$ cat src/rtl/vga_cmd_uart_tx.sv
// Serializes one (column, row, char) text-write command as three back-to-back
// 8N1 UART frames, LSB first, for the VGA controller's UART receiver.
//
// state | meaning
// IDLE  | line high, ready for a command; range check happens on acceptance
// START | driving the start bit (low) of the current byte
// DATA  | driving data bit bit_q of the current byte
// STOP  | driving the stop bit (high); then next byte or back to IDLE
module vga_cmd_uart_tx #(
  parameter int CLKS_PER_BIT = 217,
  parameter int COLS         = 80,
  parameter int ROWS         = 30
) (
  input  logic       clk_i,
  input  logic       rstn_i,
  input  logic       cmd_valid_i,
  output logic       cmd_ready_o,
  input  logic [7:0] col_i,
  input  logic [7:0] row_i,
  input  logic [7:0] char_i,
  output logic       tx_o,
  output logic       busy_o,
  output logic       done_o,
  output logic       err_o
);

  localparam int BW = (CLKS_PER_BIT > 1) ? $clog2(CLKS_PER_BIT) : 1;
  localparam logic [BW-1:0] BAUD_LAST = BW'(CLKS_PER_BIT - 1);
  localparam logic [8:0] COL_LIM = 9'(COLS);
  localparam logic [8:0] ROW_LIM = 9'(ROWS);

  localparam logic [1:0] IDLE  = 2'd0;
  localparam logic [1:0] START = 2'd1;
  localparam logic [1:0] DATA  = 2'd2;
  localparam logic [1:0] STOP  = 2'd3;

  logic [1:0]    state_q;
  logic [BW-1:0] baud_q;
  logic [2:0]    bit_q;
  logic [1:0]    idx_q;
  logic [7:0]    col_q, row_q, chr_q;
  logic          tx_q, done_q, err_q;
  logic [7:0]    cur_byte;
  logic          bit_end;
  logic          cmd_bad;

  always_comb begin
    cur_byte = chr_q;
    case (idx_q)
      2'd0:    cur_byte = col_q;
      2'd1:    cur_byte = row_q;
      default: cur_byte = chr_q;
    endcase
  end

  assign bit_end = (baud_q == BAUD_LAST);
  assign cmd_bad = ({1'b0, col_i} >= COL_LIM) || ({1'b0, row_i} >= ROW_LIM);

  // tx is a flop so the serial line never glitches on state decode
  always_ff @(posedge clk_i or negedge rstn_i) begin
    if (!rstn_i) begin
      state_q <= IDLE;
      baud_q  <= '0;
      bit_q   <= '0;
      idx_q   <= '0;
      col_q   <= '0;
      row_q   <= '0;
      chr_q   <= '0;
      tx_q    <= 1'b1;
      done_q  <= 1'b0;
      err_q   <= 1'b0;
    end else begin
      done_q <= 1'b0;
      err_q  <= 1'b0;
      case (state_q)
        IDLE: begin
          if (cmd_valid_i) begin
            col_q <= col_i;
            row_q <= row_i;
            chr_q <= char_i;
            if (cmd_bad) begin
              err_q <= 1'b1;
            end else begin
              state_q <= START;
              baud_q  <= '0;
              bit_q   <= '0;
              idx_q   <= '0;
              tx_q    <= 1'b0;
            end
          end
        end
        START: begin
          if (bit_end) begin
            baud_q  <= '0;
            bit_q   <= '0;
            state_q <= DATA;
            tx_q    <= cur_byte[0];
          end else begin
            baud_q <= baud_q + 1'b1;
          end
        end
        DATA: begin
          if (bit_end) begin
            baud_q <= '0;
            if (bit_q == 3'd7) begin
              state_q <= STOP;
              tx_q    <= 1'b1;
            end else begin
              bit_q <= bit_q + 3'd1;
              tx_q  <= cur_byte[bit_q + 3'd1];
            end
          end else begin
            baud_q <= baud_q + 1'b1;
          end
        end
        STOP: begin
          if (bit_end) begin
            baud_q <= '0;
            if (idx_q != 2'd2) begin
              idx_q   <= idx_q + 2'd1;
              state_q <= START;
              tx_q    <= 1'b0;
            end else begin
              state_q <= IDLE;
              done_q  <= 1'b1;
              tx_q    <= 1'b1;
            end
          end else begin
            baud_q <= baud_q + 1'b1;
          end
        end
        default: begin
          state_q <= IDLE;
          tx_q    <= 1'b1;
        end
      endcase
    end
  end

  assign cmd_ready_o = (state_q == IDLE);
  assign busy_o      = (state_q != IDLE);
  assign tx_o        = tx_q;
  assign done_o      = done_q;
  assign err_o       = err_q;

endmodule

$ cat config.mk
export PLATFORM = ihp-sg13g2
export DESIGN_NAME = vga_cmd_uart_tx
export DESIGN_NICKNAME = d
export VERILOG_FILES = /design/src/rtl/vga_cmd_uart_tx.sv
export SDC_FILE = /design/constraint.sdc
export NUM_CORES = 1
export LEC_CHECK = 0
export ABC_AREA = 1
export BUFFER_PORTS_ARGS = -buffer_cell sg13g2_buf_1
export CAP_MARGIN = 20
export CORE_MARGIN = 22
export CORE_UTILIZATION = 51
export CTS_CLUSTER_SIZE = 4
export DETAILED_ROUTE_END_ITERATION = 7
export PLACE_DENSITY = 0.72
export SLEW_MARGIN = 20
export SYNTH_ARGS = -nofsm -noshare
export SYNTH_HDL_FRONTEND = slang
export SYNTH_SLANG_ARGS = --single-unit
$ cat constraint.sdc
create_clock -name clk_i -period 2.45 [get_ports clk_i]
set_input_delay 0.245 -clock clk_i [delete_from_list [all_inputs] [get_ports clk_i]]
set_output_delay 0.245 -clock clk_i [all_outputs]
set_load 0.1 [all_outputs]
Word level (Yosys, flattened, before mapping)
Cells that the tools add are included.

Register bits after elaboration: 42. Logic and storage cells: 83. Output and inout port bits: 5. Input port bits: 27.

Reduce and logical (&&, ||, !) cells: 13. Add/subtract/negate cells: 3. Equality and inequality tests: 15. Mux-type cells: 39. $lt $le $gt $ge: 3.

Operators with widths (number): case mux 8 bit (2 select lines) (2); two-way mux 8 bit (3); two-way mux 2 bit (10); inequality test 2 bit (second input constant) (9); two-way mux 3 bit (5); two-way mux 1 bit (14); AND reduction 6 bit (2); AND reduction 5 bit (2); case mux 3 bit (3 select lines) (1); adder 8 x 1 -> 8 bit (second input constant) (1); equality test 8 bit (second input constant) (1); greater-or-equal comparator 8 x 5 -> 1 bit (second input constant) (1); greater-or-equal comparator 8 x 7 -> 1 bit (second input constant) (1); case mux 2 bit (4 select lines) (1); equality test 2 x 1 -> 1 bit (second input constant) (2); equality test 2 bit (second input constant) (2); zero test 2 bit (2); less-than comparator 3 x 4 -> 1 bit (second input constant) (1); case mux 1 bit (4 select lines) (1); case mux 2 bit (2 select lines) (1); AND reduction 2 bit (2); nonzero test 2 bit (2); adder 3 x 1 -> 3 bit (second input constant) (1); binary-select mux 1 bit (select 3 bit) (1); other kinds (5) (5).

Longest topological paths before layout
Gate-level depths: netlist of the first run.

Word-level depth: 7. Mapped depth: 11.

Worst setup path after synthesis of the first run
OpenSTA, ideal clock, no wires.

Path kind: register -> register. Start point: reg state_q[1]. End point: reg tx_q (netlist: tx_o). Arrival: 1.533 ns. Period minus slack after synthesis: 1.652 ns. Stages on the path, launching flop included: 9. Path slack: 0.798 ns. Cell sequence: dfrbpq_1 -> inv_1 -> nand2_2 -> inv_1 -> nand2_2 -> nand2_1 -> nor2b_1 -> nand2_1 -> nand2_1.

Longest elaborated chain between the ends: 3. Elaborated cells on any way between the ends: 11. Those cells by class: eq/ne (8); mux (1); reduce/logical (2).

Ends and longest elaborated chain: start: declaration (RTL line 37) `logic [1:0] state_q;`; start signal: assignment (RTL line 62) `state_q <= IDLE;`; start signal: assignment (RTL line 84) `state_q <= START;`; start signal: assignment (RTL line 96) `state_q <= DATA;`; zero test 2 bit (*); named net cmd_ready_o (RTL line 17) `output logic cmd_ready_o,`; inequality test 2 bit (no source line); AND reduction 5 bit (no source line); end signal: assignment (RTL line 97) `tx_q <= cur_byte[0];`; end signal: assignment (RTL line 110) `tx_q <= cur_byte[bit_q + 3'd1];`; end: declaration (RTL line 42) `logic tx_q, done_q, err_q;`.

Mark *: on every way through the listed nets, which the timed path passes. The rest lies on a longest branch. A chain may end at the register's enable or synchronous reset.

Worst setup path in the final report of the first run
Start point: reg state_q[1]. End point: reg chr_q[6].

Longest elaborated chain between the ends: 2.

Ends and longest elaborated chain: zero test 2 bit (RTL line 75) `case (state_q)`; AND reduction 2 bit (no source line); end signal: assignment (RTL line 80) `chr_q <= char_i;`; end: declaration (RTL line 41) `logic [7:0] col_q, row_q, chr_q;`.

Every way passes these cells.

==> results of run 1 <==
-- metrics by stage --
step                total power [mW]  setup slack (ns)
floorplan                       2.15             0.798
global placement                2.34              1.17
detailed placement              2.36              1.09
CTS                             2.65              1.06
global route                    2.80             0.945
finish                          2.64              1.09
-- per-layer routing --
layer	vias to the layer above	GRT usage, %
Metal1	930	-
Metal2	739	13.4
Metal3	17	8.72
Metal4	0	0.162
Metal5	-	0
-- state kept, by name (all words and copies together), names as in the netlist --
signal and flops:
col_q 8, bit_q 3, chr_q 8, state_q 2
row_q 8, idx_q 2, done_o 1, err_o 1
baud_q 8, tx_o 1
-- worst register-to-register path, stage delays in order (launching register included) --
cell and delay (ns):
dfrbpq_1 0.22, inv_1 0.08, nand2_2 0.12, nor2_1 0.14
buf_1 0.22, buf_1 0.25, mux2_1 0.21
-- Yosys cell counts --
cell	count	area (um2)
nor2_2	2	21.8
nor2b_1	8	72.6
mux2_1	18	327
inv_2	1	7.26
nand2_2	2	21.8
nand3_1	22	200
a21o_1	1	12.7
inv_1	27	147
o21ai_1	17	154
buf_1	2	14.5
buf_2	2	18.1
nand3b_1	2	25.4
nor3_1	4	36.3
nand2_1	60	435
nand2b_1	1	9.07
nand4_1	2	21.8
nor2_1	18	131
a21oi_1	13	118
dfrbpq_1	42	2060
-- cells in the final DEF, fill, tap and decap left out --
cell type	netlist	routed
a21o_1	1	1
a21oi_1	13	13
buf_1	2	43
buf_4	0	9
dfrbpq_1	42	42
inv_1	27	33
inv_2	1	1
mux2_1	18	18
nand2_1	60	60
nand2_2	2	2
nand2b_1	1	1
nand3_1	22	22
nand3b_1	2	2
nand4_1	2	2
nor2_1	18	18
nor2_2	2	2
nor2b_1	8	8
nor3_1	4	4
o21ai_1	17	17
-- kinds of logic after synthesis --
family / after synthesis / share of synthesized area [%]
compound gates: 31 / 7.44
simple gates: 121 / 25.4
mux: 18 / 8.53
flops: 42 / 53.7
buf+inv: 32 / 4.88
-- worst min path at each step --
| stage | from | endpoint | slack [ns] | cells after the start |
|---|---|---|---|---|
| floorplan | tx_o$_DFFE_PN1P_ | tx_o$_DFFE_PN1P_ | 0.27 | 2 |
| global placement | tx_o$_DFFE_PN1P_ | tx_o$_DFFE_PN1P_ | 0.28 | 2 |
| detailed placement | tx_o$_DFFE_PN1P_ | tx_o$_DFFE_PN1P_ | 0.29 | 2 |
| CTS | col_i[6] | col_q[6]$_DFFE_PN0P_ | 0.19 | 3 |
| global route | row_i[7] | row_q[7]$_DFFE_PN0P_ | 0.18 | 3 |
| finish | row_i[7] | row_q[7]$_DFFE_PN0P_ | 0.20 | 3 |
-- layout make-up --
| type | instances | share of cell area [%] |
|---|---|---|
| clock inverter | 6 | 0.764 |
| timing repair buffer | 43 | 7.30 |
| clock buffer | 9 | 3.06 |
| inverter | 28 | 3.61 |
| sequential | 42 | 48.2 |
| multi-input combinational | 170 | 37.1 |
-- power breakdown --
group | internal [mW] | switching, mW | total [mW]
sequential | 1.36 | 0.141 | 1.51
clock | 0.142 | 0.151 | 0.293
combinational | 0.327 | 0.514 | 0.841
==> run summary, run 1 <==
Top Ports: 32
Post-CTS Setup Repair Bufs: 0
TNS Setup: 0 ns
Final nets: 321
CP max FO: 8
Setup Skew: 0.00190 ns
sequential element share of the synthesized area: 53.7%
placed cell area: 0.00411 mm2
Final ANT Viol Nets: 0
diode count: 0
CP Launch Point: state_q[1]$_DFFE_PN0P_
Unique masters post-synth: 19
Worst Path Class, Setup: register to register
Metal3 WL post-DR: 2910 um
max-fanout violation count: 0
tapcell count: 0
Synthesized Nets: 271
DR iter-0 viols: 45
vias in the first global route: 1739
CTS root buffer: buf_4
HPWL after DPL: 5060 um
Port Buffer Count: 31
largest net degree at the start of global routing: 9
final hold viol count: 0
worst r2r dst: chr_q[6]$_DFFE_PN0P_
Crit path arrival time: 1.47 ns
Final Max Tran Viols: 0
top layer in use: Metal4
Period minus WS final: 1.36 ns
Clock Path Buffers: 2
CTS buffer count: 9
cts hold-fix bufs: 0
CP bufs+invs: 3
most used cell along the critical path: buf_1
placed cell count: 283
Via-to-Cell Ratio: 5.66
Layout Utilization: 59.5%
multi-input gate area in the final layout: 0.00159 mm2
Max Freq: 735 MHz
# fillers: 396
Slowest Stage Delay on Critical Path: 0.25 ns
static leakage: 198 nW
first-pass GRT wire length: 10400 um
crit share post-route: 55.5%
Mapped Cells: 244
pwr dens: 618 mW/mm2
Pre-Repair DR Iteration Count: 4
r2r setup slk: 1.09 ns
P&R area growth vs syn: 11.6%
CP Depth: 6
Worst path slowest cell: buf_1
Slew HR: 83.0%
Avg WL per Cell: 21.0 um
share of cells above drive strength 1: 4.70%
total die area: 0.0171 mm2
Vias: 1686
Setup Viol. Count Final: 0
Clock Latency Late Sink: 0.22 ns
syn_area_per_cell: 15.7 um2
crit path launch type: register
clk slew on worst S/H paths: 0.04 ns
family with the most delay on the worst path: buffers and inverters
FF+latch count, synth: 42
post-cts sizing count: 0
CP Cell Sequence: inv_1 > nand2_2 > nor2_1 > buf_1 > buf_1 > mux2_1
CTS H-tree lvls: 3
Ys Warns: 1
# DRC: 0
FF-to-FF Start: state_q[1]$_DFFE_PN0P_
Metal4 routed WL: 115 um
Metal2 Wirelength: 3250 um
Routed WL: 6270 um
outcome: finished, final reports clean
flip-flop and latch area: 0.00206 mm2
final instance area: 0.00427 mm2
number of max-cap violations: 0
Core Box Area: 0.00719 mm2
Hold Crit Class: input port to register
Min Hold Slack: 0.197 ns
Die Ht: 131 um
Slew @ Worst Pin: 0.425 ns
initial antenna violation count: 0
Mapped Area: 0.00383 mm2
Die W: 131 um
Setup crit end kind: register
Total Routing Usage GR: 5.42%
worst vdd ir: 11800 uV
crit path capture: chr_q[6]$_DFFE_PN0P_
Register-to-Register Path Depth: 6
fin cells: 298
Final GP Congestion: 0.515
FP Rows: 22
Starting Density: 53.3%
worst endpoint required time: 2.55 ns
gr ovfl total: 0
clock sinks: 42
CTS tree: built
RSZ-0062 raised after global routing: false
Note: power is estimated with default switching activity, not from simulation.
==> inputs of run 2 (changes only) <==
--- a/config.mk
+++ b/config.mk
@@ -5,7 +5,7 @@
 export SDC_FILE = /design/constraint.sdc
 export NUM_CORES = 1
 export LEC_CHECK = 0
-export ABC_AREA = 1
+export ABC_AREA = 0
 export BUFFER_PORTS_ARGS = -buffer_cell sg13g2_buf_1
 export CAP_MARGIN = 20
 export CORE_MARGIN = 22
==> constraint.sdc (replaced) <==
create_clock -name clk_i -period 1.4 [get_ports clk_i]
set_input_delay 0.14 -clock clk_i [delete_from_list [all_inputs] [get_ports clk_i]]
set_output_delay 0.14 -clock clk_i [all_outputs]
set_load 0.1 [all_outputs]
==> run summary, run 2 <==
FP Rows: 22 (unchanged)
post-placement setup slack: 0.163 ns (-0.931 ns)
count leader, synth: dfrbpq_1
gr ovfl total: 0 (unchanged)
Setup Viol. Count Final: 0 (unchanged)
r2r setup slk: 0.15 ns (-0.94 ns)
clk slew on worst S/H paths: 0.04 ns (about the same)
Die Ht: 130 um (-0.25%)
Total Routing Usage GR: 5.15% (-0.27 points)
CTS buffer count: 9 (unchanged)
worst r2r dst: tx_o$_DFFE_PN1P_
syn_area_per_cell: 20.0 um2 (+27%)
first-pass GRT wire length: 9910 um (-4.2%)
Synthesized Nets: 217 (-20%)
Routed WL: 6080 um (-3.1%)
Clock Latency Late Sink: 0.22 ns (about the same)
outcome: finished, final reports clean
total chip power: 3.36 mW (+27%)
Mapped Cells: 190 (-22%)
clock sinks: 42 (unchanged)
Period minus WS final: 1.25 ns (-0.111 ns)
final worst slack: 0.151 ns (-0.939 ns)
worst endpoint required time: 1.49 ns (-1.06 ns)
initial antenna violation count: 0 (unchanged)
Starting Density: 53.2% (-0.11 points)
commonest cells after routing, fill and taps aside: 41 x dfrbpq_1, 40 x buf_1, 34 x mux2_1, 18 x inv_1
P&R area growth vs syn: 11.6% (about the same)
FF-to-FF Start: baud_q[5]$_DFFE_PN0P_
crit share post-route: 89.2% (+34 points)
# fillers: 385 (-2.8%)
Clock Path Buffers: 2 (unchanged)
Via-to-Cell Ratio: 6.14 (+8.5%)
Avg WL per Cell: 25.0 um (+19%)
Top Ports: 32 (unchanged)
Area contributors post-synth: dfrbpq_1 54%, mux2_1 16%, o21ai_1 3.3%
crit path launch type: register
Final Max Tran Viols: 0 (unchanged)
TNS Setup: 0 ns (unchanged)
Min Hold Slack: 0.109 ns (-0.0878 ns)
diode count: 0 (unchanged)
Max Freq: 801 MHz (+8.9%)
number of max-cap violations: 0 (unchanged)
final hold viol count: 0 (unchanged)
Final nets: 266 (-17%)
most common cell after layout, fill and taps aside: dfrbpq_1
CTS root buffer: buf_4
CTS H-tree lvls: 3 (unchanged)
pwr dens: 791 mW/mm2 (+28%)
Port Buffer Count: 31 (unchanged)
worst vdd ir: 5070 uV (-57%)
Core Box Area: 0.00715 mm2 (-0.56%)
CP Launch Point: baud_q[5]$_DFFE_PN0P_
commonest cells in the netlist: 42 x dfrbpq_1, 34 x mux2_1, 14 x nand2_1, 14 x o21ai_1, 12 x inv_1
vias in the first global route: 1616 (-7.1%)
Final ANT Viol Nets: 0 (unchanged)
hold path startpoint: char_i[6]
RSZ-0062 raised after global routing: false
tapcell count: 0 (unchanged)
sequential element share of the synthesized area: 54.1% (+0.41 points)
post-cts sizing count: 0 (unchanged)
DR iter-0 viols: 81 (+80%)
Final GP Congestion: 0.519 (+0.84%)
FF+latch count, synth: 42 (unchanged)
HPWL after DPL: 4760 um (-6.1%)
total die area: 0.0170 mm2 (-0.50%)
largest net degree at the start of global routing: 9 (unchanged)
Hold Path End: chr_q[6]$_DFFE_PN0P_
Primary FF master, synth: dfrbpq_1
static leakage: 201 nW (+1.8%)
Mapped Area: 0.00380 mm2 (-0.76%)
Crit path arrival time: 1.34 ns (-0.13 ns)
CTS tree: built
max-fanout violation count: 0 (unchanged)
final instance area: 0.00424 mm2 (-0.68%)
Slew @ Worst Pin: 0.423 ns (-0.00275 ns)
Setup Skew: 0.00299 ns (+0.00109 ns)
Hold Crit Class: input port to register
Post-CTS Setup Repair Bufs: 0 (unchanged)
placed cell area: 0.00408 mm2 (-0.71%)
Yosys top cell area share: 54.1% (+0.41 points)
Die W: 130 um (-0.25%)
Slew HR: 83.1% (+0.11 points)
WHS Path Cells: 2 (-1)
Unique masters post-synth: 29 (+10)
cts hold-fix bufs: 0 (unchanged)
share of cells above drive strength 1: 8.64% (+3.9 points)
Ys Warns: 1 (unchanged)
Pre-Repair DR Iteration Count: 4 (unchanged)
CP max FO: 8 (unchanged)
leading area contributor after synthesis: dfrbpq_1
Vias: 1492 (-12%)
Register-to-Register Path Depth: 6 (unchanged)
Worst Path Class, Setup: register to register
# DRC: 0 (unchanged)
Setup crit end kind: register
run 2: changes by cell type in the layout (fill, tap and decap cells not counted), moves of 3 or more:
cell / previous run / this run
buf_1: 43 / 40
nand2_1: 60 / 14
mux2_1: 18 / 34
inv_1: 33 / 18
a22oi_1: 0 / 6
nand3_1: 22 / 9
nor2b_1: 8 / 0
nor2_1: 18 / 8
buf_2: 0 / 4
o21ai_1: 17 / 14
or2_1: 0 / 4
nand2b_1: 1 / 6
a21oi_1: 13 / 5
run 2: cells by family (layout without fill, tap and decap cells):
kind of cell	count (synthesis)	after routing	share of synthesized area, %
DFF	42	42	54.1
xor gates and xnor gates	2	2	0.764
buffers and inverters	21	74	4.49
muxes	36	36	18.2
AOI/OAI and AO/OA	31	31	8.40
and+or+nand+nor	58	58	14.0
run 2: power by group:
| group | internal [mW] | switching (mW) |
|---|---|---|
| clock | 0.249 | 0.268 |
| sequential | 1.99 | 0.166 |
| combinational | 0.350 | 0.334 |
| total | 2.59 | 0.767 |
run 2: worst max path at each step:
stage / endpoint / slack [ns] / depth (start not counted)
finish: tx_o$_DFFE_PN1P_ / 0.15 / 6
detailed placement: tx_o$_DFFE_PN1P_ / 0.16 / 7
global placement: tx_o$_DFFE_PN1P_ / 0.19 / 6
global route: bit_q[1]$_DFFE_PN0P_ / 0.07 / 6
floorplan: state_q[0]$_DFFE_PN0P_ / -0.06 / 7
CTS: tx_o$_DFFE_PN1P_ / 0.15 / 6
run 2: layout make-up:
cell class	instances	area, um2	share of cell area, %
Clock buffer	9	131	3.08
Clock inverter	6	32.7	0.770
Inverter	13	83.5	1.97
Multi-Input combinational cell	127	1570	37.1
Sequential cell	42	2060	48.5
Timing Repair Buffer	46	365	8.59
run 2: worst max-delay path, cell delays in order, from the launching register on:
cell and delay, ns:
dfrbpq_1 0.22, nand2b_1 0.11, nor4_2 0.28, a22oi_1 0.14
buf_1 0.17, nor4_2 0.11, a221oi_1 0.09
run 2: metal layers:
metal	vias up	global-route usage [%]	routed length, um
Metal1	810	-	-
Metal2	643	12.1	3030
Metal3	39	8.72	2840
Metal4	0	0.163	207
Metal5	-	0	0
run 2: per-stage QoR:
stage	utilization, %	instances
after floorplan	-	190
after global placement	57.1	228
after detailed placement	57.1	228
after CTS	59.4	243
after global routing	59.4	243
final	59.4	243
==> inputs of run 3 (changes only) <==
--- a/config.mk
+++ b/config.mk
@@ -9,10 +9,10 @@
 export BUFFER_PORTS_ARGS = -buffer_cell sg13g2_buf_1
 export CAP_MARGIN = 20
 export CORE_MARGIN = 22
-export CORE_UTILIZATION = 51
+export CORE_UTILIZATION = 30
 export CTS_CLUSTER_SIZE = 4
 export DETAILED_ROUTE_END_ITERATION = 7
-export PLACE_DENSITY = 0.72
+export PLACE_DENSITY = 0.46
 export SLEW_MARGIN = 20
 export SYNTH_ARGS = -nofsm -noshare
 export SYNTH_HDL_FRONTEND = slang
==> run summary, run 3 (synthesis results as in run 2) <==
commonest cells after routing, fill and taps aside: 41 x dfrbpq_1, 39 x buf_1, 34 x mux2_1, 18 x inv_1
crit share post-route: 87.5% (-1.8 points)
Routed WL: 6600 um (+8.7%)
most common cell after layout, fill and taps aside: dfrbpq_1
clk slew on worst S/H paths: 0.04 ns (about the same)
Clock Latency Late Sink: 0.23 ns (about the same)
tapcell count: 0 (unchanged)
Post-CTS Setup Repair Bufs: 0 (unchanged)
outcome: finished, final reports clean
RSZ-0062 raised after global routing: false
Setup crit end kind: primary output
clock sinks: 42 (unchanged)
share of cells above drive strength 1: 9.80% (+1.2 points)
Die Ht: 157 um (+20%)
Setup Skew: 0.00248 ns (-0.000507 ns)
total die area: 0.0245 mm2 (+44%)
Port Buffer Count: 31 (unchanged)
gr ovfl total: 0 (unchanged)
total chip power: 3.38 mW (+0.80%)
Final GP Congestion: 0.495 (-4.5%)
FP Rows: 29 (+32%)
pwr dens: 794 mW/mm2 (+0.45%)
# DRC: 0 (unchanged)
Final Max Tran Viols: 0 (unchanged)
initial antenna violation count: 0 (unchanged)
CTS root buffer: buf_4
Slew @ Worst Pin: 0.428 ns (+0.00502 ns)
Setup Viol. Count Final: 0 (unchanged)
largest net degree at the start of global routing: 9 (unchanged)
Slew HR: 82.9% (-0.20 points)
Pre-Repair DR Iteration Count: 4 (unchanged)
Clock Path Buffers: 2 (unchanged)
CTS tree: built
CTS buffer count: 9 (unchanged)
Max Freq: 817 MHz (+2.0%)
Total Routing Usage GR: 3.96% (-1.2 points)
sequential power share: 63.0% (-1.2 points)
placed cell area: 0.00410 mm2 (+0.36%)
P&R area growth vs syn: 12.0%
fin cells: 245 (+0.82%)
Hold Crit Class: input port to register
placed cell count: 230 (+0.88%)
Psw: 0.783 mW (+2.1%)
CTS H-tree lvls: 3 (unchanged)
max-fanout violation count: 0 (unchanged)
Period minus WS final: 1.22 ns (-0.0246 ns)
Worst Path Class, Setup: register to primary output
first-pass GRT wire length: 10500 um (+5.5%)
Min Hold Slack: 0.0936 ns (-0.0159 ns)
worst endpoint required time: 1.26 ns (-0.23 ns)
Starting Density: 30.9% (-22 points)
Vias: 1489 (-0.20%)
Via-to-Cell Ratio: 6.08 (-1.0%)
worst vdd ir: 3750 uV (-26%)
static leakage: 520 nW (+160%)
combinational power share: 21.7% (+1.3 points)
Final nets: 268 (+0.75%)
Avg WL per Cell: 26.9 um (+7.8%)
post-cts sizing count: 0 (unchanged)
number of max-cap violations: 0 (unchanged)
final hold viol count: 0 (unchanged)
final instance area: 0.00426 mm2 (+0.34%)
vias in the first global route: 1656 (+2.5%)
cts hold-fix bufs: 0 (unchanged)
CP max FO: 7 (-1)
power share of the clock group: 15.4% (about the same)
HPWL after DPL: 5150 um (+8.3%)
crit path launch type: register
Die W: 157 um (+20%)
DR iter-0 viols: 65 (-20%)
Crit path arrival time: 1.08 ns (-0.26 ns)
switching share of power: 23.2% (+0.29 points)
diode count: 0 (unchanged)
Core Box Area: 0.0123 mm2 (+72%)
Final ANT Viol Nets: 0 (unchanged)
Internal Power: 2.60 mW (+0.40%)
Top Ports: 32 (unchanged)
Layout Utilization: 34.6% (-25 points)
## run 3: cell types whose count changed in the layout (fill, tap and decap cells not counted)
cell   previous run  this run
buf_4            10         9
buf_2             4         8
buf_1            40        39
## run 3: worst paths after layout
path,startpoint,endpoint,slack (ns),depth (start not counted)
max reg2reg,baud_q[5]$_DFFE_PN0P_,bit_q[0]$_DFFE_PN0P_,0.18,6
min reg2reg,tx_o$_DFFE_PN1P_,tx_o$_DFFE_PN1P_,0.31,2
max in group asynchronous,rstn_i,baud_q[1]$_DFFE_PN0P_,0.84,3
min in group asynchronous,rstn_i,row_q[4]$_DFFE_PN0P_,0.16,1
min,char_i[1],chr_q[1]$_DFFE_PN0P_,0.09,2
max,state_q[1]$_DFFE_PN0P_,cmd_ready_o,0.18,3
## run 3: power groups by stage
stage	clock network [mW]	registers [mW]	logic [mW]
after floorplan	0	2.12	0.578
after global placement	0	2.16	0.743
after detailed placement	0	2.16	0.738
after CTS	0.542	2.14	0.739
after global routing	0.583	2.16	0.804
final	0.521	2.13	0.732
## run 3: worst max-delay path, cell delays in order, from the launching register on
cell and delay [ns]:
dfrbpq_1 0.23, nor2_2 0.17, buf_1 0.20, buf_2 0.26
## run 3: stage by stage
stage	setup slack, ns	TNS [ns]
after floorplan	-0.0580	-0.161
after global placement	0.157	0
after detailed placement	0.114	0
after CTS	0.132	0
after global routing	0.0724	0
final	0.175	0
## run 3: final cells by class
cell class	count	area, um2
sequential	42	2060
inverter	13	83.5
timing repair buffer	48	379
fill	804	8050
clock buffer	9	131
multi-input combinational	127	1570
clock inverter	6	32.7
## run 3: layer usage
| metal | GRT usage (%) | wire [um] |
|---|---|---|
| Metal5 | 0 | 0 |
| Metal2 | 9.81 | 3450 |
| Metal3 | 6.43 | 3130 |
| Metal4 | 0 | 26 |
